### config.mk
export PLATFORM = ihp-sg13g2
export DESIGN_NAME = cache_fill_controller
export DESIGN_NICKNAME = d
export VERILOG_FILES = /design/src/rtl/cache_pkg.sv /design/src/rtl/cache_fill_buffer.sv /design/src/rtl/cache_fill_controller.sv
export SDC_FILE = /design/constraint.sdc
export NUM_CORES = 1
export LEC_CHECK = 0
export BUFFER_PORTS_ARGS = -buffer_cell sg13g2_buf_2
export CORE_MARGIN = 25
export CORE_UTILIZATION = 28
export CTS_CLUSTER_SIZE = 5
export DETAILED_ROUTE_END_ITERATION = 16
export GPL_ROUTABILITY_DRIVEN = 0
export HOLD_SLACK_MARGIN = 0.08
export PLACE_DENSITY = 0.51
export SLEW_MARGIN = 20
export SYNTH_ARGS = -nofsm -noshare
export SYNTH_HDL_FRONTEND = slang
export SYNTH_HIERARCHICAL = 1
export SYNTH_SLANG_ARGS = --single-unit
export TNS_END_PERCENT = 30
### constraint.sdc
create_clock -name clk -period 2.85 [get_ports clk]
set_input_delay 0.855 -clock clk [delete_from_list [all_inputs] [get_ports clk]]
set_output_delay 0.855 -clock clk [all_outputs]
set_load 0.03 [all_outputs]
### src/rtl/cache_pkg.sv
// ---------------------------------------------------------------------------
// cache_pkg
//   Shared definitions for the direct-mapped cache and its miss-side fill
//   controller: data/address geometry, block size, the fill FSM state type
//   and small helper functions used for address and counter arithmetic.
//
//   Contents:
//     WORD         data word width
//     ADDRESSL     cache index width
//     TAG          tag width
//     ADDRW        full CPU word address width (ADDRESSL + TAG)
//     BLOCK_WORDS  words per cache block
//     fillState_t  fill controller FSM states {IDLE, FETCH, FILL}
//     blockBase()  4-word aligned base of a word address
//     satInc16()   16-bit saturating increment
// ---------------------------------------------------------------------------
package cache_pkg;

    localparam int WORD        = 32;
    localparam int ADDRESSL    = 12;
    localparam int TAG         = 3;
    localparam int ADDRW       = ADDRESSL + TAG;
    localparam int BLOCK_WORDS = 4;

    typedef enum logic [1:0] {
        IDLE  = 2'd0,
        FETCH = 2'd1,
        FILL  = 2'd2
    } fillState_t;

    // Block base: clear the word-in-block bits so the fetch starts at word 0.
    function automatic logic [ADDRW-1:0] blockBase(input logic [ADDRW-1:0] addr);
        return {addr[ADDRW-1:2], 2'b00};
    endfunction

    // Counter that sticks at all-ones instead of wrapping to zero.
    function automatic logic [15:0] satInc16(input logic [15:0] value);
        return (value == 16'hFFFF) ? value : value + 16'd1;
    endfunction

endpackage

### src/rtl/cache_fill_buffer.sv
// ---------------------------------------------------------------------------
// cache_fill_buffer
//   Four word registers that collect one cache block as it arrives from
//   memory. A single write port stores wrData into the register selected by
//   wrIdx when wrEn is high. The asynchronous active-low reset clears every
//   word so an abandoned fetch leaves no stale data behind.
//
//   Ports:
//     clk              in   clock, registers update on posedge
//     rst              in   asynchronous active-low clear
//     wrEn             in   store wrData this cycle
//     wrIdx            in   word-in-block index (0..3)
//     wrData           in   word to store
//     block0..block3   out  stored words, block<k> holds word k
// ---------------------------------------------------------------------------
module cache_fill_buffer
    import cache_pkg::*;
(
    input  logic            clk,
    input  logic            rst,
    input  logic            wrEn,
    input  logic [1:0]      wrIdx,
    input  logic [WORD-1:0] wrData,
    output logic [WORD-1:0] block0,
    output logic [WORD-1:0] block1,
    output logic [WORD-1:0] block2,
    output logic [WORD-1:0] block3
);

    always_ff @(posedge clk or negedge rst) begin
        if (!rst) begin
            block0 <= '0;
            block1 <= '0;
            block2 <= '0;
            block3 <= '0;
        end else if (wrEn) begin
            case (wrIdx)
                2'd0:    block0 <= wrData;
                2'd1:    block1 <= wrData;
                2'd2:    block2 <= wrData;
                default: block3 <= wrData;
            endcase
        end
    end

endmodule

### src/rtl/cache_fill_controller.sv
// ---------------------------------------------------------------------------
// cache_fill_controller
//   Miss-side partner of the direct-mapped cache. When a CPU read misses,
//   the controller fetches the aligned 4-word block from main memory one
//   word at a time, then pulses cWrite for one cycle with adr0..adr3 and
//   block0..block3 so the cache can store the whole block. The CPU is
//   stalled until the refilled block is readable.
//
//   Optional feature (macro CACHE_MISS_COUNT_EN): a 16-bit saturating
//   counter of serviced misses on port miss_count. Without the macro the
//   port and the counter do not exist.
//
//   Ports:
//     clk         in   clock, all state on posedge
//     rst         in   asynchronous active-low reset
//     req         in   CPU read request, held with address until stall==0
//     address     in   CPU word address
//     hit         in   cache hit for address (combinational from the cache)
//     stall       out  CPU must hold its request
//     mem_rd      out  memory read request
//     mem_adr     out  memory word address
//     mem_ready   in   memory word valid on mem_data this cycle
//     mem_data    in   memory read data
//     cWrite      out  one-cycle cache block write strobe
//     adr0..adr3  out  block word addresses base+0..base+3
//     block0..3   out  fetched words, block<k> belongs to adr<k>
//     miss_count  out  misses serviced (CACHE_MISS_COUNT_EN only)
//
//   Memory handshake: a word transfers on a posedge where mem_rd and
//   mem_ready are both high. mem_rd and mem_adr stay stable until that
//   transfer; mem_ready while mem_rd is low carries no meaning and is
//   ignored.
// ---------------------------------------------------------------------------
module cache_fill_controller
    import cache_pkg::*;
(
    input  logic             clk,
    input  logic             rst,
    input  logic             req,
    input  logic [ADDRW-1:0] address,
    input  logic             hit,
    output logic             stall,
    output logic             mem_rd,
    output logic [ADDRW-1:0] mem_adr,
    input  logic             mem_ready,
    input  logic [WORD-1:0]  mem_data,
    output logic             cWrite,
    output logic [ADDRW-1:0] adr0,
    output logic [ADDRW-1:0] adr1,
    output logic [ADDRW-1:0] adr2,
    output logic [ADDRW-1:0] adr3,
    output logic [WORD-1:0]  block0,
    output logic [WORD-1:0]  block1,
    output logic [WORD-1:0]  block2,
    output logic [WORD-1:0]  block3
`ifdef CACHE_MISS_COUNT_EN
    ,
    output logic [15:0]      miss_count
`endif
);

    fillState_t       state;
    logic [1:0]       idx;
    logic [ADDRW-1:0] base;
    logic             missSeen;
    logic             wordAccepted;

    // A miss is only acted on while idle; during FETCH/FILL the latched base
    // is authoritative and req/address are not looked at.
    assign missSeen     = (state == IDLE) && req && !hit;
    assign wordAccepted = (state == FETCH) && mem_ready;

    // Idle: stall tracks the miss combinationally so the CPU holds on the
    // very cycle it misses. Busy: always stall until the fill has landed.
    assign stall = (state != IDLE) || (req && !hit);

    // base is 4-aligned, so the low two bits are simply the word number.
    assign adr0 = {base[ADDRW-1:2], 2'd0};
    assign adr1 = {base[ADDRW-1:2], 2'd1};
    assign adr2 = {base[ADDRW-1:2], 2'd2};
    assign adr3 = {base[ADDRW-1:2], 2'd3};

    always_ff @(posedge clk or negedge rst) begin
        if (!rst) begin
            state   <= IDLE;
            idx     <= 2'd0;
            base    <= '0;
            mem_rd  <= 1'b0;
            mem_adr <= '0;
            cWrite  <= 1'b0;
        end else begin
            case (state)
                IDLE: begin
                    cWrite <= 1'b0;
                    if (missSeen) begin
                        base    <= blockBase(address);
                        mem_adr <= blockBase(address);
                        idx     <= 2'd0;
                        mem_rd  <= 1'b1;
                        state   <= FETCH;
                    end
                end

                FETCH: begin
                    if (mem_ready) begin
                        if (idx == 2'd3) begin
                            // Last word arrives this edge; the buffer holds
                            // all four words during FILL.
                            mem_rd <= 1'b0;
                            cWrite <= 1'b1;
                            state  <= FILL;
                        end else begin
                            idx     <= idx + 2'd1;
                            mem_adr <= {base[ADDRW-1:2], idx + 2'd1};
                        end
                    end
                end

                FILL: begin
                    cWrite <= 1'b0;
                    state  <= IDLE;
                end

                default: begin
                    mem_rd <= 1'b0;
                    cWrite <= 1'b0;
                    state  <= IDLE;
                end
            endcase
        end
    end

    cache_fill_buffer u_fillBuffer (
        .clk    (clk),
        .rst    (rst),
        .wrEn   (wordAccepted),
        .wrIdx  (idx),
        .wrData (mem_data),
        .block0 (block0),
        .block1 (block1),
        .block2 (block2),
        .block3 (block3)
    );

`ifdef CACHE_MISS_COUNT_EN
    // Counts accepted misses (IDLE->FETCH), sticking at 16'hFFFF.
    always_ff @(posedge clk or negedge rst) begin
        if (!rst) begin
            miss_count <= 16'd0;
        end else if (missSeen) begin
            miss_count <= satInc16(miss_count);
        end
    end
`endif

endmodule

==> impl_metrics.json, run 1 <==
{
  "hold_depth": 2,
  "slowest_delay_ns": 0.12,
  "maxSlewHeadroom": 0.815,
  "nFillCells": 2471,
  "via_per_inst": 5.75,
  "nets": 779,
  "syn2layout_area_growth_pct": 31.0,
  "first_pass_iters": 4,
  "synthMuxAreaShare": 0.258,
  "synthesis.area_sq_um": 11800,
  "initial_utilization": 0.288,
  "n_tap_cell": 0,
  "drc": 0,
  "diodes": 0,
  "cpLargestDelayFamily": "buffers and inverters",
  "switching_share": 0.301,
  "ir_drop_v": 0.00641,
  "r2r_setup_slack_ns": 1.35,
  "cts_root_buf": "buf_8",
  "track_usage": 0.0575,
  "die_area_sq_um": 65200,
  "drv_slew": 0,
  "synth_warnings": 4,
  "regArea_sq_um": 7840,
  "cts_resized": 0,
  "grt_pass1_vias": 4839,
  "start_kind": "input pin",
  "rr_worst_depth": 4,
  "holdWs_ns": 0.297,
  "timing.fmax_ghz": 0.493,
  "wl_microns": 28600,
  "critPathRequiredTime_ns": 2.00,
  "yosys.area.top_type_share": 0.664,
  "crit_end": "stall",
  "finish.utilization": 0.378,
  "cts.sinks": 160,
  "power.switching_uw": 3340,
  "cts.htree.levels": 5,
  "cp_common_cell": "buf_2",
  "cp_num_buf_inv": 2,
  "multi_input_area_sq_um": 3290,
  "via_count": 4166,
  "chipHeight_microns": 255,
  "yosys.area_share.simple": 0.0163,
  "post_drt_wl_per_cell_microns": 39.5,
  "critPathSlowestCell": "buf_2",
  "r2r_end": "mem_adr[13]",
  "synth_cell_type_count": 23,
  "rows": 53,
  "dpl.hpwl_microns": 22900,
  "cap_viol_max_count": 0,
  "setup_violations": 0,
  "final_antenna_net_count": 0,
  "antenna_found_initial": 0,
  "tightestPinTransition_ns": 0.464,
  "grt_max_degree": 17,
  "p_clk_frac": 0.215,
  "synth_compound_area_frac": 0.00461,
  "seq_area_frac_synth": 0.664,
  "postCtsSetupRepairBufs": 0,
  "overflow": 0,
  "crit_type": "in2out",
  "status": "complete, but fails checks",
  "finalHoldViolCount": 0,
  "startpoint": "hit",
  "grt_pass1_wl_microns": 41000,
  "synth_xor_area_frac": 0,
  "drv_fanout": 1,
  "fin_setup_tns_ns": 0,
  "clkTransAtPathRegs_ns": 0.03,
  "core_area_sq_um": 41000,
  "critical_path_cell_count": 4,
  "min_period_ns": 2.03,
  "cts_made_buffers": 49,
  "ios": 258,
  "p_int_uw": 7770,
  "synth_seq_cells": 160,
  "cts_tree": "done",
  "synthCells": 426,
  "initialDrtViolationCount": 129,
  "synth_area_leaders": "dfrbpq_1 66%, mux2_1 25%, buf_1 3.1%",
  "cts_hold_buffers": 0,
  "crit_fanout": 2,
  "yosysTopAreaCell": "dfrbpq_1",
  "cp.arrival_ns": 1.17,
  "cp-end-kind": "output port",
  "p_comb_frac": 0.334,
  "p_seq_frac": 0.450,
  "ctsLongestPathBuffers": 3,
  "r2r-start": "state[0]",
  "p_per_area_nw_per_um2": 718,
  "crit_chain": "buf_2 > nand2b_1 > nand2_1 > buf_2",
  "hp-class": "reg2reg",
  "synth_comb_area_leader": "multiplexers",
  "rsz0062_at_grt": "false",
  "period_share": 0.712,
  "leakagePower_uw": 1.72,
  "dieWidth_microns": 255,
  "portBuffers": 247,
  "fin_skew_ns": 0.00549,
  "syn_area_per_cell_sq_um": 27.7,
  "drive_above_1_share": 0.441,
  "clock_latency_ns": 0.36,
  "violations": "fanout limit"
}
-- power by group through the flow --
stage          Sequential, uW  Combinational (uW)  Clock, uW
2_1_floorplan            5940                1430          0
3_3_place_gp             5010                3770          0
3_5_place_dp             5040                3780          0
4_1_cts                  5030                3780       2430
5_1_grt                  5120                3940       2540
6_report                 5000                3710       2390
-- metal layers --
metal | vias up | track usage | wire [microns]
Metal5 | - | 0 | 0
Metal4 | 0 | 0 | 9
Metal2 | 2007 | 0.128 | 14300
Metal3 | 4 | 0.104 | 14300
Metal1 | 2155 | - | -
-- Yosys cell counts --
master	n
inv_1	3
tiehi	1
nand3b_1	1
dfrbpq_1	160
mux2_2	7
inv_4	1
nand3_1	4
and2_1	1
or2_2	1
buf_2	4
nor3_2	2
tielo	1
nor2_1	3
buf_8	7
buf_4	4
and3_1	1
o21ai_1	5
nand2_1	4
inv_2	1
mux2_1	160
nand2b_1	3
buf_1	51
a21oi_1	1
-- how the worst min path moves through the flow --
stage                                  startpoint                 endpoint  slack [ns]
final                                      mem_rd                   mem_rd        0.30
after global routing      u_fillBuffer/block1[17]  u_fillBuffer/block1[17]        0.32
after detailed placement                   mem_rd                   mem_rd        0.28
after global placement                     cWrite                   cWrite        0.29
after CTS                                  mem_rd                   mem_rd        0.30
after floorplan                          state[0]               mem_adr[0]        0.34
-- kinds of logic after synthesis --
kind of cell,count (synthesis)
buf+inv,71
flops,160
compound gates,6
mux,167
simple gates,20
other cells,2
-- worst reg2reg max path, delay by kind of cell (launching register included) --
kind,cells,stage delay [ns]
AO/OA/AOI/OAI,1,0.43
buffers and inverters,1,0.32
multiplexers,1,0.23
flip-flops,1,0.21
AND/OR/NAND/NOR,1,0.19
-- flip-flops by register name, summed over array words and instances (netlist names) --
| name | cells |
|---|---|
| u_fillBuffer/block0 | 32 |
| mem_rd | 1 |
| u_fillBuffer/block1 | 32 |
| mem_adr | 15 |
| cWrite | 1 |
| u_fillBuffer/block3 | 32 |
| state | 2 |
| base | 13 |
| u_fillBuffer/block2 | 32 |
-- through the flow --
step           area (sq um)  instances  setup slack [ns]  power (uW)
6_report              15500        725             0.822       11100
5_1_grt               15500        725             0.804       11600
4_1_cts               15500        725             0.825       11200
3_5_place_dp          14000        676             0.594        8820
3_3_place_gp          14000        676             0.600        8790
2_1_floorplan         11800        432             0.925        7370
-- cell usage in the layout (no fill, tap or decap), types with 5 or more instances in the layout --
cell type	Yosys	final
buf_16	0	16
dfrbpq_1	160	160
mux2_2	7	7
buf_1	51	51
buf_8	7	34
buf_2	4	256
mux2_1	160	160
o21ai_1	5	5
-- final cells by class --
class / count / area share
Sequential cell: 160 / 0.507
Multi-Input combinational cell: 193 / 0.213
Timing Repair Buffer: 310 / 0.177
Clock buffer: 49 / 0.0972
Tie cell: 8 / 0.00375
Inverter: 5 / 0.00223
Note: power is estimated with default switching activity, not from simulation.
==> run 2: changes to the inputs <==
--- a/config.mk
+++ b/config.mk
@@ -12,7 +12,7 @@
 export DETAILED_ROUTE_END_ITERATION = 16
 export GPL_ROUTABILITY_DRIVEN = 0
 export HOLD_SLACK_MARGIN = 0.08
-export PLACE_DENSITY = 0.51
+export PLACE_DENSITY = 0.53
 export SLEW_MARGIN = 20
 export SYNTH_ARGS = -nofsm -noshare
 export SYNTH_HDL_FRONTEND = slang
==> constraint.sdc (replaced) <==
create_clock -name clk -period 1.7 [get_ports clk]
set_input_delay 0.51 -clock clk [delete_from_list [all_inputs] [get_ports clk]]
set_output_delay 0.51 -clock clk [all_outputs]
set_load 0.03 [all_outputs]
==> impl_metrics.json, run 2 (synthesis results as in run 1) <==
{
  "p_comb_frac": 0.338,
  "chipHeight_microns": 255,
  "finalHoldViolCount": 0,
  "die_area_sq_um": 65200,
  "portBuffers": 247,
  "metal2_length_microns": 14800,
  "track_usage": 0.0590,
  "start_kind": "flip-flop",
  "dp_slack_ns": 0.0661,
  "clock_latency_ns": 0.38,
  "cts_hold_buffers": 0,
  "tightestPinTransition_ns": 0.348,
  "ios": 258,
  "wl_metal3_microns": 14400,
  "n_tap_cell": 0,
  "cap_viol_max_count": 0,
  "fin_skew_ns": 0.0120,
  "cts_made_buffers": 49,
  "cpLargestDelayFamily": "buffers and inverters",
  "postCtsSetupRepairBufs": 0,
  "leakagePower_uw": 1.71,
  "grt_max_degree": 17,
  "antenna_found_initial": 0,
  "drv_fanout": 1,
  "syn2layout_area_growth_pct": 32.9,
  "p_int_uw": 13100,
  "diodes": 0,
  "ctsLongestPathBuffers": 3,
  "min_period_ns": 1.43,
  "hp-class": "reg2reg",
  "cts_root_buf": "buf_8",
  "setup_violations": 0,
  "clkTransAtPathRegs_ns": 0.02,
  "rows": 53,
  "p_per_area_nw_per_um2": 1200,
  "power.switching_uw": 5680,
  "routed-wl-metal4_microns": 197,
  "layout_setup_ws_ns": 0.266,
  "multi_input_area_sq_um": 3290,
  "slowest_delay_ns": 0.22,
  "drc": 0,
  "via_per_inst": 5.74,
  "via_count": 4153,
  "maxSlewHeadroom": 0.861,
  "grt_pass1_wl_microns": 41800,
  "first_pass_iters": 4,
  "grt_pass1_vias": 4841,
  "cp-end-kind": "output port",
  "cts.sinks": 160,
  "nets": 778,
  "cts_resized": 0,
  "final_antenna_net_count": 0,
  "finish.utilization": 0.383,
  "initial_utilization": 0.288,
  "dieWidth_microns": 255,
  "cts_tree": "done",
  "fin_setup_tns_ns": 0,
  "crit_type": "reg2out",
  "drv_slew": 0,
  "layout_commonest_cell": "buf_2",
  "cp_num_buf_inv": 2,
  "crit_fanout": 8,
  "dpl.hpwl_microns": 23400,
  "crit_chain": "buf_1 > buf_2",
  "overflow": 0,
  "post_drt_wl_per_cell_microns": 40.7,
  "critPathRequiredTime_ns": 1.19,
  "cts.htree.levels": 5,
  "initialDrtViolationCount": 131,
  "p_seq_frac": 0.447,
  "regArea_sq_um": 7840,
  "wl_microns": 29400,
  "cp.arrival_ns": 0.92,
  "mostFrequentLayoutCells": "266 x buf_2, 160 x mux2_1, 160 x dfrbpq_1, 43 x buf_8, 26 x buf_1",
  "core_area_sq_um": 41000,
  "status": "complete, but fails checks",
  "rsz0062_at_grt": "false",
  "nFillCells": 2467,
  "timing.fmax_ghz": 0.697,
  "p_clk_frac": 0.215,
  "ir_drop_v": 0.0107,
  "period_share": 0.844,
  "switching_share": 0.302,
  "violations": "fanout limit",
  "critPathSlowestCell": "dfrbpq_1",
  "drive_above_1_share": 0.475
}
[run 2: layout make-up]
class	count	area share
Clock buffer	49	0.0958
Inverter	5	0.00220
Multi-Input combinational cell	193	0.210
Sequential cell	160	0.499
Tie cell	8	0.00370
Timing Repair Buffer	309	0.189
[run 2: worst reg2reg max path: cells and delay by family, from the launching register on]
family,cells,stage delay (ns)
buffers and inverters,4,0.51
AND/OR/NAND/NOR,2,0.23
multiplexers,1,0.18
flip-flops,1,0.22
[run 2: worst paths after layout]
kind | slack, ns | depth (start not counted) | from | to
max | 0.27 | 2 | mem_adr[0] | mem_adr[0]
min | 0.30 | 2 | cWrite | cWrite
max reg2reg | 0.44 | 7 | state[0] | u_fillBuffer/block0[29]
min reg2reg | 0.30 | 2 | cWrite | cWrite
max in group asynchronous | 0.63 | 5 | rst | u_fillBuffer/block3[3]
min in group asynchronous | 0.47 | 1 | rst | u_fillBuffer/block0[28]
[run 2: through the flow]
stage,cells,hold slack [ns],instance area [sq um],total power (uW)
6_report,724,0.297,15700,18800
5_1_grt,724,0.295,15700,19600
4_1_cts,724,0.299,15700,19000
3_5_place_dp,675,0.290,14200,14900
3_3_place_gp,674,0.282,14200,14800
2_1_floorplan,432,0.344,11800,12400
[run 2: per-layer routing]
layer   global-route usage  vias to the layer above  share of wire
Metal2               0.135                     1965           0.50
Metal5                   0                        -        0.00078
Metal4            0.000665                        2         0.0067
Metal3               0.103                       23           0.49
Metal1                   -                     2163              -
[run 2: power by group through the flow]
stage	sequential [uW]	clock, uW	combinational, uW
global placement	8400	0	6450
global route	8580	4300	6740
finish	8410	4040	6350
detailed placement	8450	0	6480
floorplan	9960	0	2400
CTS	8430	4120	6480
